<file path="src/rtl/mio_bus_hs_pkg.sv">
// mio_pkg: shared definitions for the handshaked memory-mapped I/O bus.
//   - Region codes taken from addr_bus[31:28].
//   - FSM state type of the bus controller.
//   - Bit positions of the keyboard status/data word.
package mio_pkg;

  localparam logic [3:0] REG_RAM   = 4'h0;
  localparam logic [3:0] REG_VRAM  = 4'hC;
  localparam logic [3:0] REG_KB    = 4'hD;
  localparam logic [3:0] REG_GPIOE = 4'hE;
  localparam logic [3:0] REG_GPIOF = 4'hF;

  typedef enum logic [1:0] {
    ST_IDLE  = 2'd0,
    ST_RESP  = 2'd1,
    ST_VWAIT = 2'd2
  } mio_state_e;

  // Keyboard word: {not_empty, overflow, 6'b0, count[7:0], head}
  localparam int KB_BIT_NE   = 31;
  localparam int KB_BIT_OVF  = 30;
  localparam int KB_CNT_LSB  = 16;
  localparam int KB_CNT_W    = 8;

endpackage

</file>
<file path="src/rtl/mio_bus_hs_if.sv">
// mio_bus_hs_if: CPU-side request/response handshake of the I/O bus.
//   master : the CPU (drives mem_r, mem_w, addr_bus, Cpu_data2bus)
//   slave  : the bus controller (drives bus_ready, Cpu_data4bus)
interface mio_bus_hs_if #(
  parameter int DATA_W = 32
) ();

  logic              mem_r;
  logic              mem_w;
  logic [DATA_W-1:0] addr_bus;
  logic [DATA_W-1:0] Cpu_data2bus;
  logic              bus_ready;
  logic [DATA_W-1:0] Cpu_data4bus;

  modport master (
    output mem_r, mem_w, addr_bus, Cpu_data2bus,
    input  bus_ready, Cpu_data4bus
  );

  modport slave (
    input  mem_r, mem_w, addr_bus, Cpu_data2bus,
    output bus_ready, Cpu_data4bus
  );

endinterface

</file>
<file path="src/rtl/mio_bus_hs_kb_fifo.sv">
// mio_kb_fifo: keyboard scan-code FIFO with sticky overflow flag.
// Ports:
//   clk, rst       clock, synchronous active-low reset
//   push, din      write a key code (dropped when full unless popping too)
//   pop            remove the head entry (ignored when empty)
//   clr_ovf        clear the overflow flag (a concurrent overflow re-sets it)
//   dout           head entry, 0 when empty
//   count          number of stored entries, 0..KB_DEPTH
//   empty, full    occupancy flags
//   overflow       sticky: a push was dropped because the FIFO was full
module mio_kb_fifo #(
  parameter int KB_W     = 10,
  parameter int KB_DEPTH = 8
) (
  input  logic                            clk,
  input  logic                            rst,
  input  logic                            push,
  input  logic                            pop,
  input  logic [KB_W-1:0]                 din,
  input  logic                            clr_ovf,
  output logic [KB_W-1:0]                 dout,
  output logic [$clog2(KB_DEPTH+1)-1:0]   count,
  output logic                            empty,
  output logic                            full,
  output logic                            overflow
);

  localparam int PW = $clog2(KB_DEPTH);
  localparam int CW = $clog2(KB_DEPTH + 1);

  logic [KB_W-1:0] mem_q [KB_DEPTH];
  logic [PW-1:0]   wr_ptr_q, wr_ptr_d;
  logic [PW-1:0]   rd_ptr_q, rd_ptr_d;
  logic [CW-1:0]   count_q, count_d;
  logic            ovf_q, ovf_d;
  logic            do_push, do_pop;

  assign empty    = (count_q == '0);
  assign full     = (count_q == CW'(KB_DEPTH));
  assign count    = count_q;
  assign overflow = ovf_q;
  assign dout     = empty ? '0 : mem_q[rd_ptr_q];

  always_comb begin
    do_pop   = pop & ~empty;
    // A pop in the same cycle frees a slot, so a push into a full FIFO is legal then.
    do_push  = push & (~full | do_pop);
    wr_ptr_d = do_push ? wr_ptr_q + PW'(1) : wr_ptr_q;
    rd_ptr_d = do_pop  ? rd_ptr_q + PW'(1) : rd_ptr_q;
    count_d  = count_q + CW'(do_push) - CW'(do_pop);
    ovf_d    = (ovf_q & ~clr_ovf) | (push & ~do_push);
  end

  always_ff @(posedge clk) begin
    if (!rst) begin
      wr_ptr_q <= '0;
      rd_ptr_q <= '0;
      count_q  <= '0;
      ovf_q    <= 1'b0;
    end else begin
      wr_ptr_q <= wr_ptr_d;
      rd_ptr_q <= rd_ptr_d;
      count_q  <= count_d;
      ovf_q    <= ovf_d;
    end
  end

  // Storage holds data only; validity is tracked by the pointers/count.
  always_ff @(posedge clk) begin
    if (do_push) mem_q[wr_ptr_q] <= din;
  end

endmodule

</file>
<file path="src/rtl/mio_bus_hs.sv">
// mio_bus_hs: handshaked memory-mapped I/O bus between CPU and RAM, GPIO,
// counter, PS/2 keyboard FIFO and VRAM.
// Ports:
//   clk, rst                 clock, synchronous active-low reset
//   cpu (slave modport)      mem_r/mem_w/addr_bus/Cpu_data2bus in,
//                            bus_ready pulse and registered Cpu_data4bus out
//   ram_*                    data RAM: async read data in, address, write data, we pulse
//   BTN, SW, led_out         GPIO read sources
//   counter_out, counter*_out counter read sources
//   GPIO*_we, counter_we     peripheral write pulses, Peripheral_in write data
//   ps2kb_key/valid          keyboard code strobe into the internal FIFO
//   vram_*                   VRAM write port, vram_we held until vram_ack
module mio_bus_hs
  import mio_pkg::*;
#(
  parameter int DATA_W   = 32,
  parameter int RAM_AW   = 10,
  parameter int VRAM_AW  = 18,
  parameter int VRAM_DW  = 12,
  parameter int KB_W     = 10,
  parameter int KB_DEPTH = 8
) (
  input  logic               clk,
  input  logic               rst,
  mio_bus_hs_if.slave        cpu,
  input  logic [DATA_W-1:0]  ram_data_out,
  output logic [RAM_AW-1:0]  ram_addr,
  output logic [DATA_W-1:0]  ram_data_in,
  output logic               data_ram_we,
  input  logic [3:0]         BTN,
  input  logic [15:0]        SW,
  input  logic [15:0]        led_out,
  input  logic [DATA_W-1:0]  counter_out,
  input  logic               counter0_out,
  input  logic               counter1_out,
  input  logic               counter2_out,
  output logic               GPIOf0000000_we,
  output logic               GPIOe0000000_we,
  output logic               counter_we,
  output logic [DATA_W-1:0]  Peripheral_in,
  input  logic [KB_W-1:0]    ps2kb_key,
  input  logic               ps2kb_valid,
  output logic               vram_we,
  output logic [VRAM_AW-1:0] vram_addr,
  output logic [VRAM_DW-1:0] vram_data,
  input  logic               vram_ack
);

  localparam int KCW = $clog2(KB_DEPTH + 1);

  mio_state_e         state_q, state_d;
  logic               bus_ready_q, bus_ready_d;
  logic [DATA_W-1:0]  rdata_q, rdata_d;
  logic               ram_we_q, ram_we_d;
  logic               gf_we_q, gf_we_d;
  logic               ge_we_q, ge_we_d;
  logic               cnt_we_q, cnt_we_d;
  logic [DATA_W-1:0]  ram_din_q, ram_din_d;
  logic [DATA_W-1:0]  periph_q, periph_d;
  logic               vram_we_q, vram_we_d;
  logic [VRAM_AW-1:0] vram_addr_q, vram_addr_d;
  logic [VRAM_DW-1:0] vram_data_q, vram_data_d;

  logic [3:0]         region;
  logic               sel_hi;
  logic               req, is_wr;
  logic [DATA_W-1:0]  rd_mux, kb_word;

  logic               kb_pop, kb_clr;
  logic [KB_W-1:0]    kb_dout;
  logic [KCW-1:0]     kb_count;
  logic               kb_empty, kb_full, kb_ovf;

  // Address bits outside every decoded field, gathered so they read as intentionally unused.
  logic               unused_addr;
  assign unused_addr = ^{cpu.addr_bus[1:0], cpu.addr_bus[DATA_W-5:VRAM_AW+2], kb_full};

  assign region   = cpu.addr_bus[DATA_W-1 -: 4];
  assign sel_hi   = cpu.addr_bus[2];
  assign req      = cpu.mem_r | cpu.mem_w;
  assign is_wr    = cpu.mem_w;      // write wins when both are asserted
  assign ram_addr = cpu.addr_bus[RAM_AW+1:2];

  mio_kb_fifo #(
    .KB_W    (KB_W),
    .KB_DEPTH(KB_DEPTH)
  ) u_kb_fifo (
    .clk     (clk),
    .rst     (rst),
    .push    (ps2kb_valid),
    .pop     (kb_pop),
    .din     (ps2kb_key),
    .clr_ovf (kb_clr),
    .dout    (kb_dout),
    .count   (kb_count),
    .empty   (kb_empty),
    .full    (kb_full),
    .overflow(kb_ovf)
  );

  always_comb begin
    kb_word                          = '0;
    kb_word[KB_BIT_NE]               = ~kb_empty;
    kb_word[KB_BIT_OVF]              = kb_ovf;
    kb_word[KB_CNT_LSB +: KB_CNT_W]  = KB_CNT_W'(kb_count);
    kb_word[KB_W-1:0]                = kb_dout;
  end

  always_comb begin
    rd_mux = '0;
    case (region)
      REG_RAM:   rd_mux = ram_data_out;
      REG_KB:    rd_mux = kb_word;
      REG_GPIOE: rd_mux = {counter0_out, counter1_out, counter2_out, 13'b0, led_out};
      REG_GPIOF: rd_mux = sel_hi ? counter_out : {BTN, 12'b0, SW};
      default:   rd_mux = '0;       // VRAM reads and unmapped regions
    endcase
  end

  always_comb begin
    state_d     = state_q;
    bus_ready_d = 1'b0;
    ram_we_d    = 1'b0;
    gf_we_d     = 1'b0;
    ge_we_d     = 1'b0;
    cnt_we_d    = 1'b0;
    rdata_d     = rdata_q;
    ram_din_d   = ram_din_q;
    periph_d    = periph_q;
    vram_we_d   = vram_we_q;
    vram_addr_d = vram_addr_q;
    vram_data_d = vram_data_q;
    kb_pop      = 1'b0;
    kb_clr      = 1'b0;

    case (state_q)
      ST_IDLE: begin
        if (req) begin
          if (is_wr && region == REG_VRAM) begin
            state_d     = ST_VWAIT;
            vram_we_d   = 1'b1;
            vram_addr_d = cpu.addr_bus[VRAM_AW+1:2];
            vram_data_d = cpu.Cpu_data2bus[VRAM_DW-1:0];
          end else begin
            state_d     = ST_RESP;
            bus_ready_d = 1'b1;
            ram_din_d   = cpu.Cpu_data2bus;
            periph_d    = cpu.Cpu_data2bus;
            if (is_wr) begin
              rdata_d = '0;
              case (region)
                REG_RAM:   ram_we_d = 1'b1;
                REG_GPIOE: ge_we_d  = 1'b1;
                REG_GPIOF: begin
                  gf_we_d  = ~sel_hi;
                  cnt_we_d = sel_hi;
                end
                default: ;             // keyboard and unmapped writes are ignored
              endcase
            end else begin
              // Data is captured from the head before the pop takes effect.
              rdata_d = rd_mux;
              if (region == REG_KB) begin
                kb_pop = ~sel_hi;
                kb_clr = sel_hi;
              end
            end
          end
        end
      end
      ST_RESP: begin
        state_d = ST_IDLE;
      end
      ST_VWAIT: begin
        if (vram_ack) begin
          state_d     = ST_RESP;
          vram_we_d   = 1'b0;
          bus_ready_d = 1'b1;
        end
      end
      default: state_d = ST_IDLE;
    endcase
  end

  always_ff @(posedge clk) begin
    if (!rst) begin
      state_q     <= ST_IDLE;
      bus_ready_q <= 1'b0;
      rdata_q     <= '0;
      ram_we_q    <= 1'b0;
      gf_we_q     <= 1'b0;
      ge_we_q     <= 1'b0;
      cnt_we_q    <= 1'b0;
      ram_din_q   <= '0;
      periph_q    <= '0;
      vram_we_q   <= 1'b0;
      vram_addr_q <= '0;
      vram_data_q <= '0;
    end else begin
      state_q     <= state_d;
      bus_ready_q <= bus_ready_d;
      rdata_q     <= rdata_d;
      ram_we_q    <= ram_we_d;
      gf_we_q     <= gf_we_d;
      ge_we_q     <= ge_we_d;
      cnt_we_q    <= cnt_we_d;
      ram_din_q   <= ram_din_d;
      periph_q    <= periph_d;
      vram_we_q   <= vram_we_d;
      vram_addr_q <= vram_addr_d;
      vram_data_q <= vram_data_d;
    end
  end

  assign cpu.bus_ready    = bus_ready_q;
  assign cpu.Cpu_data4bus = rdata_q;
  assign ram_data_in      = ram_din_q;
  assign data_ram_we      = ram_we_q;
  assign GPIOf0000000_we  = gf_we_q;
  assign GPIOe0000000_we  = ge_we_q;
  assign counter_we       = cnt_we_q;
  assign Peripheral_in    = periph_q;
  assign vram_we          = vram_we_q;
  assign vram_addr        = vram_addr_q;
  assign vram_data        = vram_data_q;

endmodule

</file>
<file path="src/flat_wrapper.sv">
// flat-port wrapper written by rule: the top's interface ports become plain ports
module mio_bus_hs_flat import mio_pkg::*;
#(
  parameter int DATA_W   = 32,
  parameter int RAM_AW   = 10,
  parameter int VRAM_AW  = 18,
  parameter int VRAM_DW  = 12,
  parameter int KB_W     = 10,
  parameter int KB_DEPTH = 8
)
  (clk, rst, ram_data_out, ram_addr, ram_data_in, data_ram_we, BTN, SW, led_out, counter_out, counter0_out, counter1_out, counter2_out, GPIOf0000000_we, GPIOe0000000_we, counter_we, Peripheral_in, ps2kb_key, ps2kb_valid, vram_we, vram_addr, vram_data, vram_ack, cpu_mem_r, cpu_mem_w, cpu_addr_bus, cpu_Cpu_data2bus, cpu_bus_ready, cpu_Cpu_data4bus);
  mio_bus_hs_if #(.DATA_W(DATA_W)) cpu_i ();
  input  logic clk;
  input  logic rst;
  input  logic [DATA_W-1:0] ram_data_out;
  output logic [RAM_AW-1:0] ram_addr;
  output logic [DATA_W-1:0] ram_data_in;
  output logic data_ram_we;
  input  logic [3:0] BTN;
  input  logic [15:0] SW;
  input  logic [15:0] led_out;
  input  logic [DATA_W-1:0] counter_out;
  input  logic counter0_out;
  input  logic counter1_out;
  input  logic counter2_out;
  output logic GPIOf0000000_we;
  output logic GPIOe0000000_we;
  output logic counter_we;
  output logic [DATA_W-1:0] Peripheral_in;
  input  logic [KB_W-1:0] ps2kb_key;
  input  logic ps2kb_valid;
  output logic vram_we;
  output logic [VRAM_AW-1:0] vram_addr;
  output logic [VRAM_DW-1:0] vram_data;
  input  logic vram_ack;
  input wire logic [$bits(cpu_i.mem_r)-1:0] cpu_mem_r;
  input wire logic [$bits(cpu_i.mem_w)-1:0] cpu_mem_w;
  input wire logic [$bits(cpu_i.addr_bus)-1:0] cpu_addr_bus;
  input wire logic [$bits(cpu_i.Cpu_data2bus)-1:0] cpu_Cpu_data2bus;
  output wire logic [$bits(cpu_i.bus_ready)-1:0] cpu_bus_ready;
  output wire logic [$bits(cpu_i.Cpu_data4bus)-1:0] cpu_Cpu_data4bus;
  assign cpu_i.mem_r = cpu_mem_r;
  assign cpu_i.mem_w = cpu_mem_w;
  assign cpu_i.addr_bus = cpu_addr_bus;
  assign cpu_i.Cpu_data2bus = cpu_Cpu_data2bus;
  assign cpu_bus_ready = cpu_i.bus_ready;
  assign cpu_Cpu_data4bus = cpu_i.Cpu_data4bus;
  mio_bus_hs #(.DATA_W(DATA_W), .RAM_AW(RAM_AW), .VRAM_AW(VRAM_AW), .VRAM_DW(VRAM_DW), .KB_W(KB_W), .KB_DEPTH(KB_DEPTH)) u_core (.clk(clk), .rst(rst), .cpu(cpu_i), .ram_data_out(ram_data_out), .ram_addr(ram_addr), .ram_data_in(ram_data_in), .data_ram_we(data_ram_we), .BTN(BTN), .SW(SW), .led_out(led_out), .counter_out(counter_out), .counter0_out(counter0_out), .counter1_out(counter1_out), .counter2_out(counter2_out), .GPIOf0000000_we(GPIOf0000000_we), .GPIOe0000000_we(GPIOe0000000_we), .counter_we(counter_we), .Peripheral_in(Peripheral_in), .ps2kb_key(ps2kb_key), .ps2kb_valid(ps2kb_valid), .vram_we(vram_we), .vram_addr(vram_addr), .vram_data(vram_data), .vram_ack(vram_ack));
endmodule
</file>
<file path="config.mk">
export PLATFORM = ihp-sg13g2
export DESIGN_NAME = mio_bus_hs_flat
export DESIGN_NICKNAME = d
export VERILOG_FILES = /design/src/rtl/mio_bus_hs_pkg.sv /design/src/rtl/mio_bus_hs_if.sv /design/src/rtl/mio_bus_hs_kb_fifo.sv /design/src/rtl/mio_bus_hs.sv /design/src/flat_wrapper.sv
export SDC_FILE = /design/constraint.sdc
export NUM_CORES = 1
export LEC_CHECK = 0
export ABC_AREA = 1
export BUFFER_PORTS_ARGS = -buffer_cell sg13g2_buf_2
export CORE_MARGIN = 25
export CORE_UTILIZATION = 55
export DETAILED_ROUTE_END_ITERATION = 8
export PLACE_DENSITY = 0.93
export SKIP_CTS_REPAIR_TIMING = 1
export SLEW_MARGIN = 0
export SYNTH_ARGS = -nofsm -noshare
export SYNTH_HDL_FRONTEND = slang
export SYNTH_SLANG_ARGS = --single-unit
</file>
<file path="constraint.sdc">
create_clock -name clk -period 3.4 [get_ports clk]
set_clock_uncertainty 0.15 [all_clocks]
set_input_delay 0.34 -clock clk [delete_from_list [all_inputs] [get_ports clk]]
set_output_delay 0.34 -clock clk [all_outputs]
set_load 0.03 [all_outputs]
</file>
Word level (Yosys, flattened, before mapping) --
Memory sizes are Yosys's and may differ from the RTL's. A register that Yosys moved wholly into a read port is not among the register bits. Cells that the tools add are included.
Word-level totals: flip-flop bits (word level) 113, bits in writable memories 80, bits of input ports 183, logic and storage cells 90, memories 1
Operators by class: add/sub/neg operators 4, equal/unequal tests 9, multiplexer cells 32, bitwise logic cells 18, reductions and logical operators 11
Memory list:
- u_core.u_kb_fifo.mem_q | words 8, bits a word 10, read ports 1, clocked after Yosys merged registers in 1, wr ports 1, RTL line mio_bus_hs_kb_fifo.sv:31 | logic [KB_W-1:0] mem_q [KB_DEPTH];
Operator list (count):
- $pmux 32 s4 | 1
- $mux 32 | 2
- $eq 4x4->1 const B | 5
- $mux 1 | 20
- $not 1->1 | 11
- $mux 10 | 1
- $logic_not 4->1 | 2
- $add 3x1->3 const B | 2
- $mux 2 | 3
- $mux 3 | 2
- $reduce_and 3->1 | 2
- $reduce_or 6->1 | 1
- $reduce_or 5->1 | 1
- $add 4x1->4 | 1
- $and 1x1->1 | 4
- $ne 2x1->1 const B | 2
- $pmux 1 s2 | 2
- $pmux 2 s2 | 1
- $reduce_and 4->1 | 1
- $sub 4x1->4 | 1
- $or 1x1->1 | 3
- $eq 2x2->1 const B | 1
- $logic_not 2->1 | 1
- $ne 2x2->1 const B | 1
- 3 further kinds | 3

Longest topological paths before layout --
Gate-level depths: netlist of run 1.
word-level depth 12, mapped depth 13

Hierarchy --
From an unflattened synthesis of run 1, not the netlist that was laid out.
Second synthesis, totals: cell total of the unflattened synthesis 1278, area, all modules 18415.8 um2
Modules (own cells, without submodules):
- mio_bus_hs | instances 1, cells an instance 728, area an instance 10118.9 um2, seq. area each 4996.9 um2
- mio_kb_fifo | instances 1, cells an instance 550, area an instance 8296.9 um2, seq. area each 4604.9 um2

Least setup slack after synthesis of run 1 --
OpenSTA, ideal clock, no wires.
path kind input -> register, start point input cpu_addr_bus[29], end point memory u_core.u_kb_fifo.mem_q[7][0], library setup time 0.127 ns, arrival 1.265 ns, path slack 1.857 ns, stages 11, buffers on the path 1, cell sequence inv_2 nand2_1 nor2_2 nor2b_2 nand2_2 nand2b_2 nand2_2 nor3_2 nand2_2 buf_4 o21ai_1
On the way: longest elaborated chain between the ends 11, elaborated cells on any way between the ends 13, those cells by class 2 x eq/ne; 7 x mux; 3 x bitwise; 1 x reduce/logical
RTL lines:
- from (decl) | RTL line flat_wrapper.sv:38 | input wire logic [$bits(cpu_i.addr_bus)-1:0] cpu_addr_bus;
- $eq 4x4->1 | RTL line mio_bus_hs.sv:163 | if (region == REG_KB) begin
- $mux 1 | RTL line mio_bus_hs.sv:163
- $mux 1 | RTL line mio_bus_hs.sv:149 | if (is_wr) begin
- $mux 1 (*) | RTL line mio_bus_hs.sv:139 | if (is_wr && region == REG_VRAM) begin
- $mux 1 (*) | RTL line mio_bus_hs.sv:138 | if (req) begin
- $mux 1 (*) | RTL line mio_bus_hs.sv:136 | case (state_q)
- $and 1x1->1 (*) | RTL line mio_bus_hs_kb_fifo.sv:45 | do_pop = pop & ~empty;
- $or 1x1->1 (*) | RTL line mio_bus_hs_kb_fifo.sv:47 | do_push = push & (~full | do_pop);
- $and 1x1->1 (*) | RTL line mio_bus_hs_kb_fifo.sv:47
- $mux 1 (*) | RTL line mio_bus_hs_kb_fifo.sv:70 | if (do_push) mem_q[wr_ptr_q] <= din;
- $mux 1 (not written as such) (*) | RTL line mio_bus_hs_kb_fifo.sv:70
- to (decl) | RTL line mio_bus_hs_kb_fifo.sv:31
Mark *: on every way between the ends. The rest lies on a longest branch, timed or not.

Worst setup path in the final report of run 1 --
start point register u_core.state_q[1], end point memory u_core.u_kb_fifo.mem_q[1][9]
On the way: longest elaborated chain between the ends 7
RTL lines:
- from (decl) | RTL line mio_bus_hs.sv:51 | mio_state_e state_q, state_d;
- from (signal assigned) | RTL line mio_bus_hs.sv:200 | state_q <= state_d;
- $logic_not 2->1 | RTL line mio_bus_hs.sv:136
- $mux 1 | RTL line mio_bus_hs.sv:136
- $and 1x1->1 | RTL line mio_bus_hs_kb_fifo.sv:45
- $or 1x1->1 | RTL line mio_bus_hs_kb_fifo.sv:47
- $and 1x1->1 | RTL line mio_bus_hs_kb_fifo.sv:47
- $mux 1 | RTL line mio_bus_hs_kb_fifo.sv:70
- $mux 1 (not written as such) | RTL line mio_bus_hs_kb_fifo.sv:70
Every way passes these cells.

==> qor.yml, run 1 <==
drt-pass1-iter-count: 5
synth.distinct_cells: 27
synth-main-ff-cell: "dfrbpq_1"
hold_violations: 0
crit_fanout: 8
avgViaCountPerCell: 5.881
n_antenna_cell: 0
timing.fmax_ghz: 0.4701
syn_avg_cell_area_um2: 15.40
finalCriticalPeriod_ps: 2127
fill_cells: 1260
path_cells: "nor2_2 > nand3_1 > buf_1 > nor2_1 > nand2_2 > nand2b_2 > nand2_2 > inv_1 > nand4_1 > buf_1 > o21ai_1"
slew_violations: 0
final_cell_mix: "315 x buf_2, 196 x dfrbpq_1, 196 x tiehi"
synth_top_area_cell: "dfrbpq_1"
endpoint: "u_core.u_kb_fifo.mem_q[1][9]"
cts_tree: "done"
max_slew.worst_pin.slew_ps: 626.3
ir_drop_mv: 4.105
grt_pass1_vias: 9267
gp_congestion: 0.6607
ant_nets: 0
cts_buffers: 49
start_kind: "flop"
die_h_um: 227.5
reg2reg_to: "u_core.u_kb_fifo.mem_q[1][9]"
portBuffers: 314
root_buffer: "buf_8"
endpoint_kind: "flop"
reg2reg_from: "u_core.state_q[1]"
antenna_found_initial: 0
core-area_mm2: 0.03071
cp.arrival_ps: 2210
clock_sinks: 196
grt_max_degree: 17
clock_path_buffers: 3
layout-drive-gt1-share_pct: 22.65
post-dp-hpwl_um: 37490
reg2regPathDepth: 11
p_per_area_mw_per_mm2: 290.0
clkTransAtPathRegs_ps: 30
violations: "max-fanout violations"
die_w_um: 227.5
synth_top_area_share_pct: 55.41
grt_pass1_wl_um: 70750
setup_tns_ps: 0
yosys-top-cells-area: "dfrbpq_1 55%, o21ai_1 7.8%, nand2_1 7.6%"
multiInputGateArea_mm2: 0.006272
seq_area_mm2: 0.009602
startpoint: "u_core.state_q[1]"
vias: 9763
required_ps: 3480
synthCells: 1125
gr-total-overflow: 0
power_leakage_uw: 0.6665
ys_seq_area_share_pct: 55.41
r2r_slack_ps: 1270
dieArea_mm2: 0.05176
hp-class: "input port to flop"
setup.worst_path.class: "flop to flop"
nNetsFinal: 1841
rsz0062_at_grt: "no"
track_usage_pct: 12.23
finalSetupViolCount: 0
synth-seq-cells: 196
maxSlewHeadroom_pct: 75.02
drc: 0
num_rows: 46
final_common_cell: "buf_2"
stdcell_count: 1660
setup_ws_ps: 1273
placed_cells: 1606
io_pins: 325
cap_violations: 0
drtIter0Drc: 690
drv_fanout: 1
clkLatencyLatePin_ps: 380
cts.htree.levels: 5
synthesis.area_mm2: 0.01733
cp_slowest_stage_delay_ps: 420
pre_cts_ws_ps: 1075
syn_to_final_growth_pct: 32.04
tap_cells: 0
yosysWarnings: 1
routed_wl_um: 49160
cpMaxStageDelayCell: "nand4_1"
wl_per_cell_um: 29.62
status: "finished, violations left"
initial_core_util_pct: 56.42
fin_crit_sh_pct: 62.56
==> flip-flops by register name, summed over array words and instances, names as in the netlist, named ones only <==
signal,cells
u_core.vram_data,12
u_core.data_ram_we,1
u_core.state_q,2
u_core.cpu.Cpu_data4bus,32
u_core.u_kb_fifo.mem_q,80
u_core.GPIOf0000000_we,1
u_core.u_kb_fifo.wr_ptr_q,3
u_core.GPIOe0000000_we,1
u_core.cpu.bus_ready,1
u_core.u_kb_fifo.rd_ptr_q,3
u_core.vram_addr,18
u_core.u_kb_fifo.count,4
u_core.u_kb_fifo.overflow,1
u_core.ram_data_in,32
u_core.vram_we,1
u_core.counter_we,1
==> final cells by class <==
class,count,share of cell area [%]
clock buffer,49,6.574
clock inverter,4,0.09516
inverter,96,2.292
multi-input combinational,712,27.41
sequential,196,41.96
tie,196,6.217
timing repair buffer,407,15.45
==> stage by stage <==
step,hold slack (ps),utilization [%],total power (uW),cell area (um^2)
after global placement,121.3,69.48,4456,21340
after floorplan,107.2,-,4234,18740
final,26.20,74.50,6637,22880
after CTS,2.819,74.44,6621,22870
after global routing,1.389,74.50,6834,22880
after detailed placement,128.4,69.48,4509,21340
==> metal layers <==
| layer | global-route usage [%] | vias up | routed length (um) |
|---|---|---|---|
| Metal1 | - | 4701 | - |
| Metal2 | 31.67 | 4542 | 24740 |
| Metal3 | 17.83 | 516 | 20730 |
| Metal4 | 1.062 | 4 | 3685 |
| Metal5 | 0 | - | 8 |
==> cell usage after synthesis, drive strengths merged, types with 2 or more instances <==
cell      n
buf     120
nand3    90
o21ai   149
nor2b     5
xor2      2
nand2   187
dfrbpq  196
nor3     11
nand2b   94
nor2     15
a21o      5
nand4    12
inv      96
a22oi    34
nand3b    2
xnor2     2
a21oi   103
==> power breakdown <==
group,switching [uW],internal (uW)
sequential,127,3580
clock,715,1400
combinational,475,340
total,1320,5320
==> worst min path at each step <==
| stage | from | to | slack (ps) | depth (start not counted) |
|---|---|---|---|---|
| final | ps2kb_valid | u_core.u_kb_fifo.overflow | 30 | 3 |
| after floorplan | u_core.u_kb_fifo.rd_ptr_q[2] | flop | 110 | 1 |
| after global routing | ps2kb_valid | u_core.u_kb_fifo.overflow | 1 | 3 |
| after global placement | u_core.u_kb_fifo.rd_ptr_q[2] | flop | 120 | 1 |
| after detailed placement | u_core.vram_data[0] | u_core.vram_data[0] | 130 | 2 |
| after CTS | cpu_addr_bus[12] | u_core.vram_addr[10] | 3 | 3 |
==> critical path, delay by kind of cell, from the launching register on <==
kind	cells	cell delay [ps]
DFF	1	190
buffers and inverters	3	510
and+or+nand+nor	7	980
AOI/OAI and AO/OA	1	140
==> cells by family (layout without fill, tap and decap cells) <==
kind of cell | count (synthesis) | after routing | synth area share, %
AO/OA/AOI/OAI | 291 | 291 | 15.69
XOR/XNOR | 4 | 4 | 0.3351
buffers and inverters | 216 | 556 | 8.356
flip-flops | 196 | 196 | 55.41
other | 1 | 196 | 0.04188
AND/OR/NAND/NOR | 417 | 417 | 20.17
No activity file was read; power rests on OpenSTA's default activity.
==> inputs of run 2 (changes only) <==
--- a/config.mk
+++ b/config.mk
@@ -8,9 +8,9 @@
 export ABC_AREA = 1
 export BUFFER_PORTS_ARGS = -buffer_cell sg13g2_buf_2
 export CORE_MARGIN = 25
-export CORE_UTILIZATION = 55
+export CORE_UTILIZATION = 52
 export DETAILED_ROUTE_END_ITERATION = 8
-export PLACE_DENSITY = 0.93
+export PLACE_DENSITY = 0.89
 export SKIP_CTS_REPAIR_TIMING = 1
 export SLEW_MARGIN = 0
 export SYNTH_ARGS = -nofsm -noshare
==> constraint.sdc (replaced) <==
create_clock -name clk -period 2.1 [get_ports clk]
set_clock_uncertainty 0.15 [all_clocks]
set_input_delay 0.21 -clock clk [delete_from_list [all_inputs] [get_ports clk]]
set_output_delay 0.21 -clock clk [all_outputs]
set_load 0.03 [all_outputs]
==> qor.yml, run 2 (synthesis results as in run 1) <==
power_leakage_uw: 0.7028
hp-class: "input port to flop"
cp.arrival_ps: 2150
avgViaCountPerCell: 6.080
cts_buffers: 49
drc: 0
metal2Wirelength_um: 28440
ant_nets: 0
root_buffer: "buf_8"
cts.htree.levels: 5
wl_metal4_um: 6036
wl_per_cell_um: 32.24
total_power_uw: 10990
clock_sinks: 196
fin_area_mm2: 0.02451
max_slew.worst_pin.slew_ps: 531.1
die_h_um: 232.6
setup_ws_ps: 43.66
io_pins: 325
dpl-instance-area_mm2: 0.02150
nNetsFinal: 1951
antenna_found_initial: 1
start_kind: "input port"
crit_fanout: 6
fin_crit_sh_pct: 97.92
initial_core_util_pct: 53.62
pre_cts_ws_ps: 87.79
dr_wl_metal3_um: 22530
routed_wl_um: 57060
cap_violations: 0
gp_congestion: 0.6533
clkLatencyLatePin_ps: 380
maxSlewHeadroom_pct: 78.82
core-area_mm2: 0.03232
drtIter0Drc: 851
grt_pass1_wl_um: 69490
timing.fmax_ghz: 0.4863
final_cell_mix: "317 x buf_2, 196 x dfrbpq_1, 196 x tiehi"
tap_cells: 0
cts_tree: "done"
top_layer_used: "Metal5"
status: "finished, violations left"
gr-total-overflow: 0
clkTransAtPathRegs_ps: 30
portBuffers: 314
post-dp-hpwl_um: 37840
dieArea_mm2: 0.05408
top_register: "u_core.u_kb_fifo.mem_q"
setup.worst_path.class: "input port to flop"
violations: "negative hold slack, max-fanout violations"
finalCriticalPeriod_ps: 2056
n_antenna_cell: 0
grt_pass1_vias: 9364
hold_violations: 1
drv_fanout: 1
required_ps: 2190
largest_reg_flops: 80
whs_ps: -14.09
p_per_area_mw_per_mm2: 448.2
track_usage_pct: 11.26
num_rows: 47
final_common_cell: "buf_2"
drt-pass1-iter-count: 4
finalSetupViolCount: 0
clock_path_buffers: 3
grt_max_degree: 17
vias: 10760
slew_violations: 0
fin_util_pct: 75.85
die_w_um: 232.6
setup_tns_ps: 0
ir_drop_mv: 20.08
endpoint_kind: "flop"
syn_to_final_growth_pct: 41.46
layout-drive-gt1-share_pct: 21.47
[run 2: critical path, cell delays in order]
cell           delay, ps
buf_2                 80
dlygate4sd3_1        380
nor2_1                70
dlygate4sd3_1        400
nand2_1              100
inv_1                210
buf_1                210
buf_1                190
a22oi_1              120
a21o_1               130
a21oi_1               70
[run 2: final timing paths]
path | to | cells after the start | from | slack (ps)
worst max-delay path | u_core.cpu.Cpu_data4bus[28] | 11 | cpu_addr_bus[31] | 40
worst min-delay path | u_core.cpu.Cpu_data4bus[22] | 4 | ram_data_out[22] | -10
worst max register to register | u_core.u_kb_fifo.mem_q[1][8] | 10 | u_core.state_q[1] | 120
worst min register to register | u_core.u_kb_fifo.mem_q[5][2] | 2 | u_core.u_kb_fifo.mem_q[5][2] | 140
[run 2: where the power goes]
| part | internal, uW | switching, uW |
|---|---|---|
| Clock | 2270 | 1230 |
| Sequential | 5790 | 221 |
| Combinational | 647 | 824 |
[run 2: final cells by class]
| class | count | area (um^2) |
|---|---|---|
| multi-input cells | 712 | 6272 |
| clock buffers | 49 | 1504 |
| fillers | 1261 | 7806 |
| flip-flops and latches | 196 | 9602 |
| tie cells | 196 | 1422 |
| repair buffers | 517 | 5167 |
| inverters | 96 | 524.4 |
| clock inverters | 4 | 21.77 |
[run 2: stage by stage]
stage | hold WS [ps] | std cells
floorplan | 107.2 | 1320
global placement | 122.1 | 1626
detailed placement | 127.7 | 1626
CTS | -135.1 | 1679
global route | -4.490 | 1770
finish | -14.09 | 1770
[run 2: metal layers]
metal	up-vias	global-route usage [%]
Metal1	4931	-
Metal2	5096	28.35
Metal3	722	17.29
Metal4	12	0.6160
Metal5	-	0
